`config.mk`:
```
export PLATFORM = asap7
export DESIGN_NAME = score_award_queue
export DESIGN_NICKNAME = d
export VERILOG_FILES = /design/src/rtl/score_pkg.sv /design/src/rtl/hit_counter.sv /design/src/rtl/score_award_queue.sv
export SDC_FILE = /design/constraint.sdc
export NUM_CORES = 1
export LEC_CHECK = 0
export BUFFER_PORTS_ARGS = -buffer_cell BUFx4_ASAP7_75t_R
export CAP_MARGIN = 15
export CORE_AREA = 1 1 9.6 9.8
export CORNER = WC
export CTS_BUF_LIST = BUFx16f_ASAP7_75t_R
export DETAILED_ROUTE_END_ITERATION = 12
export DIE_AREA = 0 0 10.6 10.8
export PLACE_DENSITY = 0.81
export SYNTH_ARGS = -nofsm -noshare
export SYNTH_HDL_FRONTEND = slang
export SYNTH_SLANG_ARGS = --single-unit
```
`constraint.sdc`:
```
# times in ps, capacitances in fF
create_clock -name clk -period 2460 [get_ports clk]
set_input_delay 246 -clock clk [delete_from_list [all_inputs] [get_ports clk]]
set_output_delay 246 -clock clk [all_outputs]
set_load 5 [all_outputs]
```
`src/rtl/score_pkg.sv`:
```
// Shared types and point table for the score award path.
package score_pkg;

    typedef enum logic [1:0] {
        LARGE  = 2'd0,
        MEDIUM = 2'd1,
        SMALL  = 2'd2,
        SAUCER = 2'd3
    } hit_kind_t;

    typedef logic [3:0] bcd_digit_t;
    typedef bcd_digit_t [2:0] bcd_pts_t;

    typedef enum logic [1:0] {
        S_IDLE  = 2'd0,
        S_ISSUE = 2'd1,
        S_WAIT  = 2'd2
    } award_state_t;

    localparam int N_KINDS = 4;

    // Indexed by hit_kind_t; low three BCD digits of the award.
    localparam bcd_pts_t KIND_POINTS [N_KINDS] = '{12'h020, 12'h050, 12'h100, 12'h200};

endpackage

```
`src/rtl/hit_counter.sv`:
```
// Saturating pending-hit counter: adds a per-cycle popcount, subtracts one award.
// o_ovf pulses in any cycle where saturation discards hits.
module hit_counter #(
    parameter int CNT_W = 6,
    parameter int INC_W = 3
) (
    input  logic             i_clk,
    input  logic             i_rst,
    input  logic             i_clear,
    input  logic [INC_W-1:0] i_inc,
    input  logic             i_dec,
    output logic [CNT_W-1:0] o_cnt,
    output logic             o_ovf
);

    localparam int SUM_W = ((CNT_W > INC_W) ? CNT_W : INC_W) + 1;
    localparam logic [SUM_W-1:0] MAX_V = SUM_W'((1 << CNT_W) - 1);

    logic [CNT_W-1:0] r_cnt;
    logic [SUM_W-1:0] w_next;

    // i_dec is only asserted for a nonzero count, so this never wraps below zero.
    assign w_next = SUM_W'(r_cnt) + SUM_W'(i_inc) - SUM_W'(i_dec);
    assign o_ovf  = !i_clear && (w_next > MAX_V);

    always_ff @(posedge i_clk or posedge i_rst) begin
        if (i_rst) begin
            r_cnt <= '0;
        end else if (i_clear) begin
            r_cnt <= '0;
        end else if (o_ovf) begin
            r_cnt <= MAX_V[CNT_W-1:0];
        end else begin
            r_cnt <= w_next[CNT_W-1:0];
        end
    end

    assign o_cnt = r_cnt;

endmodule

```
`src/rtl/score_award_queue.sv`:
```
// Buffers per-kind hit counts and issues one BCD award at a time on sum, then GAP idle cycles.
// Hit-to-sum latency is two edges when idle; sum is registered and zero outside ISSUE.
module score_award_queue
    import score_pkg::*;
#(
    parameter int DIGITS = 4,
    parameter int N_SRC  = 4,
    parameter int CNT_W  = 6,
    parameter int GAP    = 1
) (
    input  logic                    clk,
    input  logic                    reset,
    input  logic [N_SRC-1:0]        hit_valid,
    input  logic [N_SRC-1:0][1:0]   hit_kind,
    input  logic                    clear,
    output logic [DIGITS-1:0][3:0]  sum,
    output logic                    busy,
    output logic                    overflow
);

    localparam int INC_W = $clog2(N_SRC + 1);
    localparam logic [3:0] GAP_LOAD = (GAP > 0) ? 4'(GAP - 1) : 4'd0;

    logic [N_KINDS-1:0][INC_W-1:0] w_inc;
    logic [N_KINDS-1:0][CNT_W-1:0] w_cnt;
    logic [N_KINDS-1:0]            w_nz;
    logic [N_KINDS-1:0]            w_dec;
    logic [N_KINDS-1:0]            w_ovf;
    hit_kind_t                     w_sel;
    logic                          w_award;
    award_state_t                  r_state;
    award_state_t                  w_state_nxt;
    logic [3:0]                    r_gap;
    logic [3:0]                    w_gap_nxt;
    logic [DIGITS-1:0][3:0]        r_sum;
    logic [DIGITS-1:0][3:0]        w_sum_nxt;
    logic                          r_overflow;

    always_comb begin
        w_inc = '0;
        for (int k = 0; k < N_KINDS; k++) begin
            for (int s = 0; s < N_SRC; s++) begin
                if (hit_valid[s] && (hit_kind[s] == 2'(k))) begin
                    w_inc[k] = w_inc[k] + INC_W'(1);
                end
            end
        end
    end

    for (genvar k = 0; k < N_KINDS; k++) begin : g_cnt
        hit_counter #(
            .CNT_W (CNT_W),
            .INC_W (INC_W)
        ) u_cnt (
            .i_clk   (clk),
            .i_rst   (reset),
            .i_clear (clear),
            .i_inc   (w_inc[k]),
            .i_dec   (w_dec[k]),
            .o_cnt   (w_cnt[k]),
            .o_ovf   (w_ovf[k])
        );
        assign w_nz[k] = |w_cnt[k];
    end

    // Ascending scan: the highest nonzero kind is the last one written.
    always_comb begin
        w_sel = LARGE;
        for (int k = 0; k < N_KINDS; k++) begin
            if (w_nz[k]) begin
                w_sel = hit_kind_t'(2'(k));
            end
        end
    end

    // The final WAIT cycle doubles as an idle decision point, giving GAP+1 award spacing.
    always_comb begin
        w_state_nxt = S_IDLE;
        w_gap_nxt   = '0;
        w_sum_nxt   = '0;
        w_dec       = '0;
        w_award     = 1'b0;
        case (r_state)
            S_IDLE:  w_award = |w_nz;
            S_ISSUE: w_award = (GAP == 0) && (|w_nz);
            S_WAIT:  w_award = (r_gap == 4'd0) && (|w_nz);
            default: w_award = 1'b0;
        endcase
        if (w_award) begin
            w_state_nxt    = S_ISSUE;
            w_dec[w_sel]   = 1'b1;
            w_sum_nxt[2:0] = KIND_POINTS[w_sel];
        end else if ((r_state == S_ISSUE) && (GAP > 0)) begin
            w_state_nxt = S_WAIT;
            w_gap_nxt   = GAP_LOAD;
        end else if ((r_state == S_WAIT) && (r_gap != 4'd0)) begin
            w_state_nxt = S_WAIT;
            w_gap_nxt   = r_gap - 4'd1;
        end
    end

    always_ff @(posedge clk or posedge reset) begin
        if (reset) begin
            r_state    <= S_IDLE;
            r_gap      <= '0;
            r_sum      <= '0;
            r_overflow <= 1'b0;
        end else if (clear) begin
            r_state    <= S_IDLE;
            r_gap      <= '0;
            r_sum      <= '0;
            r_overflow <= 1'b0;
        end else begin
            r_state    <= w_state_nxt;
            r_gap      <= w_gap_nxt;
            r_sum      <= w_sum_nxt;
            r_overflow <= r_overflow | (|w_ovf);
        end
    end

    assign sum      = r_sum;
    assign busy     = (|w_nz) || (r_state != S_IDLE);
    assign overflow = r_overflow;

endmodule
```
`asap7_excerpts/config.mk`:
```
# From asap7/config.mk (excerpt)
# A value set with ?= is a default, which the design's own settings replace.
export DONT_USE_CELLS          = *x1p*_ASAP7* *xp*_ASAP7*
export DONT_USE_CELLS          += SDF* ICG*
export MIN_ROUTING_LAYER       ?= M2
export MIN_CLK_ROUTING_LAYER   ?= M4
export MAX_ROUTING_LAYER       ?= M7
```
`asap7_excerpts/tech.lef`:
```
# From asap7/lef/asap7_tech_1x_201209.lef (excerpt)
LAYER M2
  TYPE ROUTING ;
  DIRECTION HORIZONTAL ;
  WIDTH 0.018 ;
  PITCH 0.045 0.036 ;
END M2
LAYER M3
  TYPE ROUTING ;
  DIRECTION VERTICAL ;
  PITCH 0.036 ;
  WIDTH 0.018 ;
END M3
LAYER M4
  TYPE ROUTING ;
  DIRECTION HORIZONTAL ;
  PITCH 0.048 ;
  WIDTH 0.024 ;
END M4
LAYER M5
  TYPE ROUTING ;
  DIRECTION VERTICAL ;
  PITCH 0.048 ;
  WIDTH 0.024 ;
END M5
LAYER M6
  TYPE ROUTING ;
  DIRECTION HORIZONTAL ;
  PITCH 0.064 ;
  WIDTH 0.032 ;
END M6
LAYER M7
  TYPE ROUTING ;
  DIRECTION VERTICAL ;
  PITCH 0.064 ;
  WIDTH 0.032 ;
  TYPE ROUTING ;
  DIRECTION VERTICAL ;
END M7
# From asap7/lef/asap7sc7p5t_28_R_1x_220121a.lef (excerpt)
SITE asap7sc7p5t
  CLASS CORE ;
  SIZE 0.054 BY 0.270 ;
END asap7sc7p5t
```
`asap7_excerpts/setRC.tcl`:
```
# From asap7/setRC.tcl (excerpt)
# Resistance in kohm and capacitance in fF, per um of wire. Final timing uses extracted values instead.
set_layer_rc -layer M2 -resistance 4.62311E-02 -capacitance 1.84542E-01
set_layer_rc -layer M3 -resistance 3.63251E-02 -capacitance 1.53955E-01
set_layer_rc -layer M4 -resistance 2.03083E-02 -capacitance 1.89434E-01
set_layer_rc -layer M5 -resistance 1.93005E-02 -capacitance 1.71593E-01
set_layer_rc -layer M6 -resistance 1.18619E-02 -capacitance 1.76146E-01
set_layer_rc -layer M7 -resistance 1.25311E-02 -capacitance 1.47030E-01
set_wire_rc -signal -resistance 3.23151E-02 -capacitance 1.73323E-01
set_wire_rc -clock -resistance 5.13971E-02 -capacitance 1.44549E-01
```
`asap7_excerpts/cells.lib`:
```
/* Excerpt of the cell library that the flow read, with its values unchanged. It holds, for a
   selection of cell families, the type with the most instances after synthesis of the first run.
   Some cells of the worst setup path after layout of the first run are included. Some of that
   path's arcs have their delay table, with only the index points near the path's slews and loads.
   Where several tables fit an arc's edges, the slowest sets its delay; tables that set no delay on
   this path are left out. The other tables are samples, cut to their first index points. All files
   have the units and conditions of the first. Other cells, attributes and tables are omitted. */
/* asap7/lib/NLDM/asap7sc7p5t_AO_RVT_SS_nldm_211120.lib.gz */
library (asap7sc7p5t_AO_RVT_SS_nldm_211120) {
  delay_model : table_lookup;
  capacitive_load_unit (1,ff);
  leakage_power_unit : "1pW";
  time_unit : "1ps";
  voltage_unit : "1V";
  nom_temperature : 100;
  nom_voltage : 0.63;
  operating_conditions (PVT_0P63V_100C) {
    process : 1;
    temperature : 100;
    voltage : 0.63;
  }
  lu_table_template (delay_template_7x7_x1) {
    variable_1 : input_net_transition;
    variable_2 : total_output_net_capacitance;
  }
  cell (AO22x1_ASAP7_75t_R) {
    area : 0.13122;
    pin (Y) {
      direction : output;
      function : "(A1 * A2) + (B1 * B2)";
      max_capacitance : 46.08;
      timing () {
        related_pin : "A2";
        timing_sense : positive_unate;
        timing_type : combinational;
        when : "(A1 * !B1 * B2)";
        cell_fall (delay_template_7x7_x1) {
          index_1 ("10, 20");
          index_2 ("0.72, 1.44, 2.88");
          values ( \
            "38.5281, 43.5684, 51.9828", \
            "40.9343, 45.9847, 54.4012" \
          );
        }
      }
    }
    pin (A1) {
      direction : input;
      capacitance : 0.347415;
    }
    pin (A2) {
      direction : input;
      capacitance : 0.380679;
    }
    pin (B1) {
      direction : input;
      capacitance : 0.36981;
    }
    pin (B2) {
      direction : input;
      capacitance : 0.395381;
    }
  }
  cell (AOI21x1_ASAP7_75t_R) {
    area : 0.11664;
    leakage_power () {
      value : 1808.77;
    }
    pin (Y) {
      direction : output;
      function : "(!A1 * !B) + (!A2 * !B)";
      max_capacitance : 23.04;
    }
    pin (A1) {
      direction : input;
      capacitance : 1.02945;
    }
    pin (A2) {
      direction : input;
      capacitance : 0.885352;
    }
    pin (B) {
      direction : input;
      capacitance : 1.06635;
    }
  }
}
/* asap7/lib/NLDM/asap7sc7p5t_INVBUF_RVT_SS_nldm_220122.lib.gz */
library (asap7sc7p5t_INVBUF_RVT_SS_nldm_211120) {
  lu_table_template (delay_template_7x7_x1) {
    variable_1 : input_net_transition;
    variable_2 : total_output_net_capacitance;
  }
  cell (BUFx4_ASAP7_75t_R) {
    area : 0.10206;
    pin (Y) {
      direction : output;
      function : "A";
      max_capacitance : 184.32;
      timing () {
        related_pin : "A";
        timing_sense : positive_unate;
        timing_type : combinational;
        cell_rise (delay_template_7x7_x1) {
          index_1 ("5, 10");
          index_2 ("2.88, 5.76");
          values ( \
            "33.5128, 39.4729", \
            "35.2431, 41.2353" \
          );
        }
      }
    }
    pin (A) {
      direction : input;
      capacitance : 0.511385;
    }
  }
  cell (INVx1_ASAP7_75t_R) {
    area : 0.04374;
    leakage_power () {
      value : 707.158;
    }
    pin (Y) {
      direction : output;
      function : "!A";
      max_capacitance : 46.08;
    }
    pin (A) {
      direction : input;
      capacitance : 0.578766;
    }
  }
}
/* asap7/lib/NLDM/asap7sc7p5t_OA_RVT_SS_nldm_211120.lib.gz */
library (asap7sc7p5t_OA_RVT_SS_nldm_211120) {
  lu_table_template (delay_template_7x7_x1) {
    variable_1 : input_net_transition;
    variable_2 : total_output_net_capacitance;
  }
  cell (OA21x2_ASAP7_75t_R) {
    area : 0.10206;
    pin (Y) {
      direction : output;
      function : "(A1 * B) + (A2 * B)";
      max_capacitance : 92.16;
      timing () {
        related_pin : "A1";
        timing_sense : positive_unate;
        timing_type : combinational;
        cell_fall (delay_template_7x7_x1) {
          index_1 ("40, 80");
          index_2 ("1.44, 2.88");
          values ( \
            "44.634, 49.9064", \
            "52.34, 57.9114" \
          );
        }
      }
    }
    pin (A1) {
      direction : input;
      capacitance : 0.513005;
    }
    pin (A2) {
      direction : input;
      capacitance : 0.542924;
    }
    pin (B) {
      direction : input;
      capacitance : 0.531608;
    }
  }
}
/* asap7/lib/NLDM/asap7sc7p5t_SEQ_RVT_SS_nldm_220123.lib */
library (asap7sc7p5t_SEQ_RVT_SS_nldm_220123) {
  power_lut_template (passive_power_template_7x1) {
    variable_1 : input_transition_time;
  }
  cell (DFFASRHQNx1_ASAP7_75t_R) {
    area : 0.37908;
    leakage_power () {
      value : 4004.39;
    }
    pin (QN) {
      direction : output;
      function : "IQN";
      max_capacitance : 46.08;
    }
    pin (CLK) {
      direction : input;
      capacitance : 0.433982;
      internal_power () {
        when : "(!D * !RESETN * !SETN * !QN)";
        rise_power (passive_power_template_7x1) {
          index_1 ("5, 10, 20");
          values ( \
            "0.212268, 0.210696, 0.208206" \
          );
        }
      }
    }
    pin (D) {
      direction : input;
      capacitance : 0.527811;
    }
    pin (RESETN) {
      direction : input;
      capacitance : 0.704025;
    }
    pin (SETN) {
      direction : input;
      capacitance : 1.02641;
    }
    ff (IQN,IQNN) {
      clear : "!SETN";
      clocked_on : "CLK";
      next_state : "!D";
      preset : "!RESETN";
    }
  }
}
/* asap7/lib/NLDM/asap7sc7p5t_SIMPLE_RVT_SS_nldm_211120.lib.gz */
library (asap7sc7p5t_SIMPLE_RVT_SS_nldm_211120) {
  lu_table_template (delay_template_7x7_x1) {
    variable_1 : input_net_transition;
    variable_2 : total_output_net_capacitance;
  }
  cell (AND2x2_ASAP7_75t_R) {
    area : 0.08748;
    pin (Y) {
      direction : output;
      function : "(A * B)";
      max_capacitance : 92.16;
      timing () {
        related_pin : "A";
        timing_sense : positive_unate;
        timing_type : combinational;
        cell_fall (delay_template_7x7_x1) {
          index_1 ("40, 80");
          index_2 ("1.44, 2.88, 5.76");
          values ( \
            "42.3114, 47.0452, 55.0957", \
            "54.4402, 59.4088, 67.629" \
          );
        }
      }
    }
    pin (A) {
      direction : input;
      capacitance : 0.447496;
    }
    pin (B) {
      direction : input;
      capacitance : 0.490388;
    }
  }
  cell (AND3x1_ASAP7_75t_R) {
    area : 0.08748;
    leakage_power () {
      value : 1507.8;
    }
    pin (Y) {
      direction : output;
      function : "(A * B * C)";
      max_capacitance : 46.08;
    }
    pin (A) {
      direction : input;
      capacitance : 0.548668;
    }
    pin (B) {
      direction : input;
      capacitance : 0.511133;
    }
    pin (C) {
      direction : input;
      capacitance : 0.510343;
    }
  }
  cell (FAx1_ASAP7_75t_R) {
    area : 0.20412;
    pin (CON) {
      direction : output;
      function : "(!A * !B) + (!A * !CI) + (!B * !CI)";
      max_capacitance : 46.08;
    }
    pin (SN) {
      direction : output;
      function : "(A * B * !CI) + (A * !B * CI) + (!A * B * CI) + (!A * !B * !CI)";
      max_capacitance : 46.08;
      timing () {
        related_pin : "B";
        timing_sense : non_unate;
        timing_type : combinational;
        cell_fall (delay_template_7x7_x1) {
          index_1 ("20, 40, 80");
          index_2 ("1.44, 2.88");
          values ( \
            "83.3713, 127.635", \
            "88.9363, 132.965", \
            "101.412, 144.826" \
          );
        }
      }
    }
    pin (A) {
      direction : input;
      capacitance : 1.68142;
    }
    pin (B) {
      direction : input;
      capacitance : 1.83977;
    }
    pin (CI) {
      direction : input;
      capacitance : 1.3961;
    }
  }
  cell (OR4x1_ASAP7_75t_R) {
    area : 0.10206;
    pin (Y) {
      direction : output;
      function : "(A) + (B) + (C) + (D)";
      max_capacitance : 46.08;
      timing () {
        related_pin : "B";
        timing_sense : positive_unate;
        timing_type : combinational;
        cell_fall (delay_template_7x7_x1) {
          index_1 ("80, 160");
          index_2 ("2.88, 5.76, 11.52");
          values ( \
            "84.7357, 101.497, 131.176", \
            "96.8014, 114.194, 144.554" \
          );
        }
      }
    }
    pin (A) {
      direction : input;
      capacitance : 0.553988;
    }
    pin (B) {
      direction : input;
      capacitance : 0.50988;
    }
    pin (C) {
      direction : input;
      capacitance : 0.505853;
    }
    pin (D) {
      direction : input;
      capacitance : 0.524946;
    }
  }
  cell (XNOR2x2_ASAP7_75t_R) {
    area : 0.16038;
    leakage_power () {
      value : 3279.96;
    }
    pin (Y) {
      direction : output;
      function : "(A * B) + (!A * !B)";
      max_capacitance : 92.16;
    }
    pin (A) {
      direction : input;
      capacitance : 0.902191;
    }
    pin (B) {
      direction : input;
      capacitance : 0.858791;
    }
  }
}
```
Cells and area after synthesis of the first run, for the excerpt's cell types --
Cells by type:
- INVx1 | number 45, total area 1.968 sq um
- DFFASRHQNx1 | number 35, total area 13.268 sq um
- AOI21x1 | number 26, total area 3.033 sq um
- XNOR2x2 | number 25, total area 4.010 sq um
- AND3x1 | number 25, total area 2.187 sq um
- AND2x2 | number 22, total area 1.925 sq um
- OR4x1 | number 11, total area 1.123 sq um
- FAx1 | number 10, total area 2.041 sq um
- OA21x2 | number 6, total area 0.612 sq um
- AO22x1 | number 2, total area 0.262 sq um
- types not in the excerpt (28) | number 120, total area 12.626 sq um
- total | number 327, total area 43.055 sq um

Cell delays on the worst setup path of the routed design of the first run --
Loads are pin plus wire capacitance. Wire resistance can move a delay away from a plain table lookup.
Launch: path type input to register, input arrival 246.0 ps
Arcs:
- BUFx4 | arc A to Y, edge in and out rise to rise, input wire delay 0.0 ps, slew at the input 0.1 ps, fanout 6, output load 3.42 fF, arc delay 32.8 ps, arrival at the output 278.9 ps
- AND3x1 | arc B to Y, edge in and out rise to rise, input wire delay 0.3 ps, slew at the input 22.8 ps, fanout 1, output load 1.89 fF, arc delay 47.0 ps, arrival at the output 326.2 ps
- FAx1 | arc B to SN, edge in and out rise to fall, input wire delay 0.0 ps, slew at the input 36.3 ps, fanout 3, output load 2.32 fF, arc delay 114.2 ps, arrival at the output 440.5 ps
- OR4x1 | arc B to Y, edge in and out fall to fall, input wire delay 0.3 ps, slew at the input 114.8 ps, fanout 6, output load 4.15 fF, arc delay 97.2 ps, arrival at the output 537.9 ps
- AND2x2 | arc A to Y, edge in and out fall to fall, input wire delay 0.3 ps, slew at the input 60.8 ps, fanout 1, output load 0.86 fF, arc delay 46.7 ps, arrival at the output 584.9 ps
- XNOR2x2 | arc B to Y, edge in and out fall to fall, input wire delay 0.1 ps, slew at the input 14.0 ps, fanout 1, output load 1.72 fF, arc delay 43.1 ps, arrival at the output 628.0 ps
- FAx1 | arc A to CON, edge in and out fall to rise, input wire delay 0.1 ps, slew at the input 21.1 ps, fanout 4, output load 4.84 fF, arc delay 86.7 ps, arrival at the output 714.9 ps
- INVx1 | arc A to Y, edge in and out rise to fall, input wire delay 0.3 ps, slew at the input 167.6 ps, fanout 2, output load 1.15 fF, arc delay 40.0 ps, arrival at the output 755.2 ps
- OA21x2 | arc A1 to Y, edge in and out fall to fall, input wire delay 0.1 ps, slew at the input 45.6 ps, fanout 1, output load 0.60 fF, arc delay 42.6 ps, arrival at the output 797.8 ps
- AO21x1 | arc B to Y, edge in and out fall to fall, input wire delay 0.0 ps, slew at the input 14.8 ps, fanout 1, output load 0.46 fF, arc delay 32.0 ps, arrival at the output 829.9 ps
- AO22x1 | arc A2 to Y, edge in and out fall to fall, input wire delay 0.0 ps, slew at the input 14.0 ps, fanout 4, output load 2.66 fF, arc delay 51.6 ps, arrival at the output 881.5 ps
- OR4x1 | arc D to Y, edge in and out fall to fall, input wire delay 0.1 ps, slew at the input 37.5 ps, fanout 6, output load 6.25 fF, arc delay 97.9 ps, arrival at the output 979.5 ps
- AND4x1 | arc B to Y, edge in and out fall to fall, input wire delay 0.3 ps, slew at the input 80.0 ps, fanout 1, output load 1.00 fF, arc delay 43.4 ps, arrival at the output 1023.3 ps
- AOI21x1 | arc A2 to Y, edge in and out fall to rise, input wire delay 0.1 ps, slew at the input 18.0 ps, fanout 1, output load 0.67 fF, arc delay 18.0 ps, arrival at the output 1041.4 ps
End of the path: arrival time 1041.4 ps, data required time 2478.3 ps, slack 1436.9 ps

==> flow_summary_export.csv, run 1 <==
group,metric,value,unit
clock_network,clock-sinks,35,
logic_synthesis,syn_avg_cell_area,0.132,µm²
logic_synthesis,async_flop_share,1.00,
floorplan,fp.dieH,10.8,µm
setup_path,worst-path-buf-inv,2,
sta,hold_viol,0,
clock_network,numCtsBuffers,5,
clock_network,clk_pin_slew,15,ps
floorplan,fp.coreArea,73.7,µm²
clock_network,cts_tree,"built",
detailed_routing,m2Wirelength,257,µm
logic_synthesis,ys_seq_elements,35,
detailed_routing,avgViaCountPerCell,6.57,
global_route,grt_first_pass_wirelength,1.18,mm
clock_network,cts_buffer_depth,2,
floorplan,fp.dieW,10.6,µm
finish,num-nets-final,401,
place,globalplace.congestion,0.545,
flow_run,drv_cap,0,
floorplan,die_area,114,µm²
hold_path,hold_path.class,"flip-flop to flip-flop",
logic_synthesis,synth_area,43.1,µm²
clock_network,ctsResizeCount,0,
clock_network,postCtsSetupBuffers,0,
floorplan,io_pins,33,
floorplan,core.rowCount,32,
pwr,p_per_area,1860,nW/µm²
setup_path,cp_slowest_stage_delay,114,ps
clock_network,clk_latency,55,ps
global_route,grt_use_m3,0.170,
sta,grt_setup_unrepaired,"false",
sta,setup_tns,0,ps
detailed_routing,m3_length,356,µm
finish,antenna_cells,0,
place,port_buffers,21,
sta,period_share,0.416,
logic_synthesis,syn-instance-count,327,
sta,min_period,1023,ps
setup_path,critPathKind,"primary input to flip-flop",
finish,drive_gt1_frac,0.324,
pwr,power_leakage,496,nW
status,status,"finished, final reports clean",
clock_network,htreeDepth,2,
logic_synthesis,yosysSeqAreaShare,0.308,
setup_path,slowest_stage,"FAx1",
sta,slew_headroom,0.255,
global_route,top_usage_layer,"M3",
global_route,groute.usage.overall,0.0795,
detailed_routing,first_iter_violations,88,
detailed_routing,ant_nets,0,
setup_path,worstPathArrival,1041,ps
sta,finalSetupViolCount,0,
pwr,peakVddDrop,0.506,mV
detailed_routing,routed_wl,689,µm
logic_synthesis,synth.distinct_cells,38,
global_route,grt_max_degree,36,
sta,final_max_slew_viol_count,0,
setup_path,end_kind,"flip-flop",
sta,worstMarginPinSlew,239,ps
detailed_routing,dr.pass1.iters,4,
sta,max_freq,0.977,GHz
setup_path,worst_setup_path_start_kind,"primary input",
global_route,grt_pass1_vias,2774,
setup_path,crit_required,2478,ps
clock_network,cts_hold_buffers,0,
setup_path,cp_max_fo,6,
place,place_hpwl,546,µm
floorplan,start_util,0.584,
detailed_routing,wl_per_cell,1.56,µm
logic_synthesis,synth_ff_type,"DFFASRHQNx1",
detailed_routing,drc,0,
sta,hold-worst-slack,104,ps
clock_network,cts_root_buf,"BUFx16f",
detailed_routing,vias,2896,
global_route,use_m2,0.170,
pwr,power,0.0913,mW
global_route,use_m4,0.0260,
global_route,overflow,0,
logic_synthesis,yosys_warnings,1,
sta,skew,2.80,ps
setup_path,cp_cell_sequence,"BUFx4 -> AND3x1 -> FAx1 -> OR4x1 -> AND2x2 -> XNOR2x2 -> FAx1 -> INVx1 -> OA21x2 -> AO21x1 -> AO22x1 -> OR4x1 -> AND4x1 -> AOI21x1",
setup_path,cp_top_family,"simple AND/OR/NAND/NOR gates",
finish,area_growth,14.0,%
detailed_routing,wl_m4,56,µm
cells in the mapped netlist (all sizes together) (3+ instances only):
| cell | count | area (µm²) |
|---|---|---|
| AND2 | 22 | 1.92 |
| AND3 | 25 | 2.19 |
| AND4 | 6 | 0.612 |
| AND5 | 3 | 0.350 |
| AO21 | 11 | 0.962 |
| AOI21 | 26 | 3.03 |
| BUF | 23 | 1.76 |
| DFFASRHQN | 35 | 13.3 |
| FA | 10 | 2.04 |
| INV | 46 | 2.03 |
| NAND2 | 10 | 0.875 |
| NOR2 | 7 | 0.612 |
| OA21 | 6 | 0.612 |
| OA211 | 5 | 0.583 |
| OR2 | 9 | 0.816 |
| OR3 | 14 | 1.24 |
| OR4 | 11 | 1.12 |
| OR5 | 3 | 0.350 |
| XNOR2 | 25 | 4.01 |
| XOR2 | 14 | 2.25 |
worst paths after layout:
check	cells past startpoint	from	slack [ps]	to
setup / recovery	14	hit_kind[2]	1437	overflow$_DFF_PP0_
max in group asynchronous	2	reset	2147	g_cnt[2].u_cnt.o_cnt[0]$_DFF_PP0_
setup reg to reg	13	g_cnt[3].u_cnt.o_cnt[3]$_DFF_PP0_	1639	overflow$_DFF_PP0_
min in group asynchronous	2	reset	265	r_gap[2]$_DFF_PP0_
hold reg to reg	2	r_gap[3]$_DFF_PP0_	104	r_gap[3]$_DFF_PP0_
hold / removal	2	r_gap[3]$_DFF_PP0_	104	r_gap[3]$_DFF_PP0_
tightest hold or removal path, delay by kind of cell, from the launching register on:
kind | cells | cell delay [ps]
simple gates | 1 | 34
flops | 1 | 81
buf+inv | 1 | 10
metrics by stage:
step	setup slack [ps]	cell area (µm²)	util	instances
after floorplan	1464	45.0	-	371
after global placement	1396	47.2	0.641	433
after detailed placement	1377	47.2	0.641	433
after CTS	1435	49.1	0.666	441
after global routing	1403	49.1	0.666	441
final	1437	49.1	0.666	441
sequential cells by signal, summed over array words and instances, names as in the netlist:
register           flops
sum                    4
r_state                2
g_cnt.u_cnt.o_cnt     24
r_gap                  4
overflow               1
where the power goes:
group	switching, mW	internal, mW	total [mW]
Combinational	0.0236	0.0289	0.0529
Sequential	0.00489	0.0160	0.0210
Clock	0.00595	0.0114	0.0174
Total	0.0345	0.0563	0.0913
cell families (layout without fill, tap and decap cells):
| group | Yosys count | count (layout) | share of synthesized area |
|---|---|---|---|
| AO/OA/AOI/OAI | 58 | 58 | 0.161 |
| AND/OR/NAND/NOR | 112 | 112 | 0.242 |
| flip-flops | 35 | 35 | 0.308 |
| adder cells (fa/ha/maj) | 12 | 12 | 0.0535 |
| buffers and inverters | 69 | 75 | 0.0880 |
| other | 2 | 46 | 0.00203 |
| XOR/XNOR | 39 | 39 | 0.145 |
cell usage in the layout, fill, tap and decap left out, types with 2 or more instances in the layout:
cell	n
OR3x1	13
OR2x2	8
AOI21x1	26
OR5x1	3
TIEHIx1	35
TIELOx1	11
AND3x1	25
AND2x2	22
INVx2	3
AO21x1	11
NOR2x1	7
XNOR2x2	25
BUFx16f	5
AND5x1	3
OA21x2	6
NAND2x1	10
NOR3x1	2
XOR2x2	14
INVx1	44
AO22x1	2
AND4x1	6
MAJx2	2
BUFx4	21
FAx1	10
DFFASRHQNx1	35
OR4x1	11
OA211x2	5
final cells by class:
type                       instances  area, µm²
fill                             404       24.6
tie                               46       2.01
sequential                        35       13.3
clock inverter                     3      0.233
timing repair buffer              21       2.14
clock buffer                       5       1.60
inverter                          46       2.04
multi-input combinational        221       25.9
tap                               64       1.87
routing by layer:
metal,part of all wire,vias up
M4,0.081,21
M1,-,1112
M5,0.028,0
M7,0,-
M3,0.52,122
M2,0.37,1641
M6,0,0
(Power assumes the default switching activity.)
==> inputs of run 2 (changes only) <==
clock period = 980 ps   (was 2460 ps; I/O delays follow)
==> run 2 against run 1 <==
  * Flip-flop and latch count stayed put
  * Hold slack better by 0.46 ps
  * Final cell count is 0.23% higher
  * Critical path depth stayed put
  * Utilization is 0.18 points higher
  * Critical endpoint unchanged
  * Largest power group unchanged
==> flow_summary_export.csv, run 2 (synthesis results as in run 1) <==
group,metric,value,unit
place,place_hpwl,549,µm
floorplan,fp.dieH,10.8,µm
sta,slew_headroom,0.264,
setup_path,r2r_end,"overflow$_DFF_PP0_",
detailed_routing,routed_wl,690,µm
finish,mostFrequentLayoutCell,"INVx1",
floorplan,die_area,114,µm²
setup_path,slowest_stage,"FAx1",
detailed_routing,drc,0,
place,place_inst,434,
pwr,power,0.231,mW
global_route,overflow,0,
sta,period_share,0.838,
clock_network,htreeDepth,2,
clock_network,cts_buffer_depth,2,
global_route,groute.usage.overall,0.0787,
setup_path,cp_cell_sequence,"BUFx4 -> AND3x1 -> FAx1 -> OR4x1 -> AND2x2 -> XNOR2x2 -> FAx1 -> BUFx2 -> AOI21x1 -> AO21x1 -> AO22x1 -> OR4x1 -> AND4x1 -> AOI21x1",
sta,grt_setup_unrepaired,"false",
finish,num-nets-final,402,
setup_path,r2r_start,"g_cnt[2].u_cnt.o_cnt[3]$_DFF_PP0_",
pwr,power_leakage,498,nW
clock_network,clock-sinks,35,
finish,drive_gt1_frac,0.325,
sta,skew,3.54,ps
clock_network,cts_hold_buffers,0,
detailed_routing,wl_per_cell,1.56,µm
setup_path,cp_top_family,"simple AND/OR/NAND/NOR gates",
sta,setup_tns,0,ps
detailed_routing,avgViaCountPerCell,6.47,
setup_path,cp_slowest_stage_delay,116,ps
floorplan,start_util,0.584,
finish,stdcell_count,442,
sta,max_freq,1.22,GHz
finish,final_core_util,0.668,
detailed_routing,dr.pass1.iters,4,
clock_network,cts_root_buf,"BUFx16f",
clock_network,ctsResizeCount,0,
place,port_buffers,21,
clock_network,cts_tree,"built",
status,status,"finished, final reports clean",
floorplan,fp.dieW,10.6,µm
place,globalplace.congestion,0.543,
finish,final_cell_mix,"INVx1 (44), DFFASRHQNx1 (35), TIEHIx1 (35)",
clock_network,numCtsBuffers,5,
sta,worstMarginPinSlew,235,ps
global_route,grt_first_pass_wirelength,1.17,mm
detailed_routing,ant_nets,0,
sta,hold_viol,0,
setup_path,worstPathArrival,840,ps
sta,finalSetupViolCount,0,
setup_path,worst_setup_path_start_kind,"primary input",
detailed_routing,vias,2861,
setup_path,worst-r2r-setup-slack,183,ps
setup_path,worst-path-buf-inv,2,
sta,hold-worst-slack,104,ps
setup_path,r2r_cells,12,
global_route,grt_max_degree,36,
hold_path,hold_start,"r_gap[3]$_DFF_PP0_",
sta,min_period,821,ps
finish,largest_reg_flops,24,
clock_network,clk_latency,56,ps
setup_path,critPathKind,"primary input to flip-flop",
pwr,p_per_area,4700,nW/µm²
setup_path,cp_max_fo,6,
hold_path,hold_path.class,"flip-flop to flip-flop",
finish,area_growth,14.3,%
setup_path,crit_required,999,ps
pwr,peakVddDrop,1.36,mV
flow_run,drv_cap,0,
global_route,grt_pass1_vias,2741,
clock_network,postCtsSetupBuffers,0,
floorplan,fp.coreArea,73.7,µm²
hold_path,holdPathEnd,"r_gap[3]$_DFF_PP0_",
clock_network,clk_pin_slew,16,ps
setup_path,end_kind,"flip-flop",
hold_path,hold_path_depth,2,
floorplan,core.rowCount,32,
floorplan,io_pins,33,
finish,antenna_cells,0,
detailed_routing,first_iter_violations,65,
sta,final_max_slew_viol_count,0,
==> run 2: changes by cell type in the layout (fill, tap and decap cells not counted) <==
cell / delta
BUFx2: +1
INVx6: +1
INVx2: -1
==> run 2: worst max-delay path by stage <==
| stage | start | end | slack [ps] | cells past startpoint |
|---|---|---|---|---|
| floorplan | hit_valid[1] | overflow$_DFF_PP0_ | 132 | 14 |
| global placement | hit_kind[2] | overflow$_DFF_PP0_ | 117 | 14 |
| detailed placement | hit_kind[2] | overflow$_DFF_PP0_ | 94 | 14 |
| CTS | hit_kind[2] | overflow$_DFF_PP0_ | 156 | 14 |
| global route | hit_kind[2] | overflow$_DFF_PP0_ | 126 | 14 |
| finish | hit_kind[2] | overflow$_DFF_PP0_ | 159 | 14 |
==> run 2: worst min-delay path: stages (launching register included) <==
cell	delay, ps
DFFASRHQNx1	81
OR5x1	34
INVx1	10
==> run 2: stage by stage <==
step                      cell area [µm²]  setup WS [ps]
after floorplan                      45.0            132
after global placement               47.3            117
after detailed placement             47.3           94.4
after CTS                            49.2            156
after global routing                 49.2            126
final                                49.2            159
==> run 2: area by class of cell <==
class	instances	area (µm²)
tie cells	46	2.01
clock buffers	5	1.60
clock inverters	3	0.292
multi-input cells	221	25.9
flip-flops and latches	35	13.3
well taps	64	1.87
inverters	46	2.04
repair buffers	22	2.22
fillers	395	24.5
==> run 2: per-layer routing <==
| metal | GRT usage | routed length (µm) | vias to the layer above |
|---|---|---|---|
| M1 | - | - | 1114 |
| M2 | 0.169 | 245 | 1580 |
| M3 | 0.171 | 361 | 149 |
| M4 | 0.0225 | 67 | 18 |
| M5 | 0.0193 | 15 | 0 |
| M6 | 0 | 0 | 0 |
| M7 | 0 | 0 | - |
==> run 2: power by group <==
group | internal, mW | total, mW | switching, mW
clock | 0.0290 | 0.0447 | 0.0157
combinational | 0.0730 | 0.134 | 0.0603
sequential | 0.0403 | 0.0526 | 0.0123
total | 0.142 | 0.231 | 0.0883
==> inputs of run 3 (changes only) <==
clock period = 820 ps   (was 980 ps; I/O delays follow)
==> run 3 against run 2 <==
  * Routed wire length is 3.0% higher
  * Non-clock buffer count grew 10
  * Critical path type unchanged
  * Hold slack worse by 9.4 ps
==> flow_summary_export.csv, run 3 (synthesis results as in run 1) <==
group,metric,value,unit
status,status,"finished, final reports clean",
sta,grt_setup_unrepaired,"false",
sta,hold_viol,0,
sta,max_freq,1.29,GHz
place,globalplace.congestion,0.549,
finish,antenna_cells,0,
detailed_routing,m3_length,368,µm
setup_path,slowest_stage,"FAx1",
sta,period_share,0.946,
hold_path,hold_path_depth,2,
sta,fin_ws,44.6,ps
clock_network,cts_buffer_depth,2,
sta,slew_headroom,0.249,
detailed_routing,wl_per_cell,1.57,µm
detailed_routing,first_iter_violations,73,
finish,drive_gt1_frac,0.345,
clock_network,ctsResizeCount,0,
detailed_routing,vias,2973,
place,place_hpwl,573,µm
setup_path,cp_max_fo,4,
detailed_routing,dr.pass1.iters,3,
global_route,grt_max_degree,36,
setup_path,cp_cell_sequence,"BUFx4 -> INVx1 -> AND3x1 -> FAx1 -> INVx1 -> XNOR2x2 -> AND3x1 -> NOR2x1 -> OR2x2 -> FAx1 -> FAx1 -> OR4x1 -> INVx1 -> AO21x1 -> XOR2x2 -> AOI21x1",
clock_network,clock-sinks,35,
finish,num-fill-cells,421,
sta,worstMarginPinSlew,240,ps
sta,skew,2.88,ps
clock_network,clk_latency,55,ps
finish,final_cell_mix,"INVx1 (44), DFFASRHQNx1 (35), TIEHIx1 (35)",
floorplan,fp.dieW,10.6,µm
global_route,grt_first_pass_wirelength,1.21,mm
floorplan,io_pins,33,
setup_path,startpoint,"hit_kind[5]",
setup_path,worst_setup_path_start_kind,"primary input",
setup_path,cp_top_family,"simple AND/OR/NAND/NOR gates",
global_route,groute.usage.overall,0.0814,
detailed_routing,drc,0,
finish,mostFrequentLayoutCell,"INVx1",
place,dp_worst_setup_slack,-4.58,ps
clock_network,clk_pin_slew,15,ps
setup_path,cp_num_cells,16,
setup_path,worstPathArrival,793,ps
detailed_routing,avgViaCountPerCell,6.58,
setup_path,crit_required,838,ps
sta,min_period,775,ps
place,port_buffers,21,
clock_network,cts_tree,"built",
clock_network,htreeDepth,2,
floorplan,fp.coreArea,73.7,µm²
setup_path,cp_slowest_stage_delay,76,ps
flow_run,drv_cap,0,
clock_network,postCtsSetupBuffers,0,
detailed_routing,routed_wl,711,µm
pwr,power_leakage,513,nW
setup_path,critPathKind,"primary input to flip-flop",
floorplan,start_util,0.584,
finish,largest_reg_flops,24,
detailed_routing,m2Wirelength,254,µm
global_route,overflow,0,
global_route,grt_pass1_vias,2798,
detailed_routing,wl_m4,68,µm
floorplan,die_area,114,µm²
sta,hold-worst-slack,94.7,ps
finish,area_growth,15.9,%
setup_path,worst-path-buf-inv,4,
clock_network,cts_root_buf,"BUFx16f",
clock_network,cts_hold_buffers,0,
floorplan,core.rowCount,32,
pwr,p_per_area,5550,nW/µm²
pwr,power,0.277,mW
clock_network,numCtsBuffers,5,
detailed_routing,ant_nets,0,
pwr,peakVddDrop,1.54,mV
setup_path,r2r_start,"g_cnt[3].u_cnt.o_cnt[4]$_DFF_PP0_",
finish,num-nets-final,412,
hold_path,hold_start,"clear",
sta,setup_tns,0,ps
sta,finalSetupViolCount,0,
setup_path,r2r_cells,13,
sta,final_max_slew_viol_count,0,
hold_path,hold_path.class,"primary input to flip-flop",
floorplan,fp.dieH,10.8,µm
setup_path,end_kind,"flip-flop",
[run 3: stage by stage]
step                utilization  instances  instance area (µm²)
floorplan                     -        371                 45.0
global placement          0.652        444                 48.1
detailed placement        0.652        444                 48.1
CTS                       0.677        452                 49.9
global route              0.677        452                 49.9
finish                    0.677        452                 49.9
[run 3: layout make-up]
cell class	instances	area (µm²)	share of cell area
sequential	35	13.3	0.266
tap	64	1.87	0.0374
clock inverter	3	0.233	0.00467
inverter	46	2.04	0.0409
clock buffer	5	1.60	0.0321
timing repair buffer	32	2.96	0.0593
tie	46	2.01	0.0403
multi-input combinational	221	25.9	0.519
[run 3: path summary, 6_finish.rpt]
check                      slack [ps]                           endpoint
max                                45  g_cnt[1].u_cnt.o_cnt[5]$_DFF_PP0_
min                                95  g_cnt[3].u_cnt.o_cnt[0]$_DFF_PP0_
max reg2reg                        72  g_cnt[1].u_cnt.o_cnt[5]$_DFF_PP0_
min reg2reg                       107                 r_gap[3]$_DFF_PP0_
max in group asynchronous         670  g_cnt[2].u_cnt.o_cnt[2]$_DFF_PP0_
min in group asynchronous         100                 r_gap[0]$_DFF_PP0_
[run 3: power breakdown]
group / switching [mW] / leakage, nW / internal, mW / total (mW)
clock network: 0.0179 / 38.9 / 0.0341 / 0.0520
logic: 0.0747 / 403 / 0.0890 / 0.164
registers: 0.0125 / 70.7 / 0.0481 / 0.0607
total: 0.105 / 513 / 0.171 / 0.277
[run 3: metal layers]
metal | track usage | part of all wire
M7 | 0 | 0
M6 | 0 | 0
M5 | 0.0219 | 0.028
M4 | 0.0246 | 0.096
M3 | 0.177 | 0.52
M2 | 0.172 | 0.36
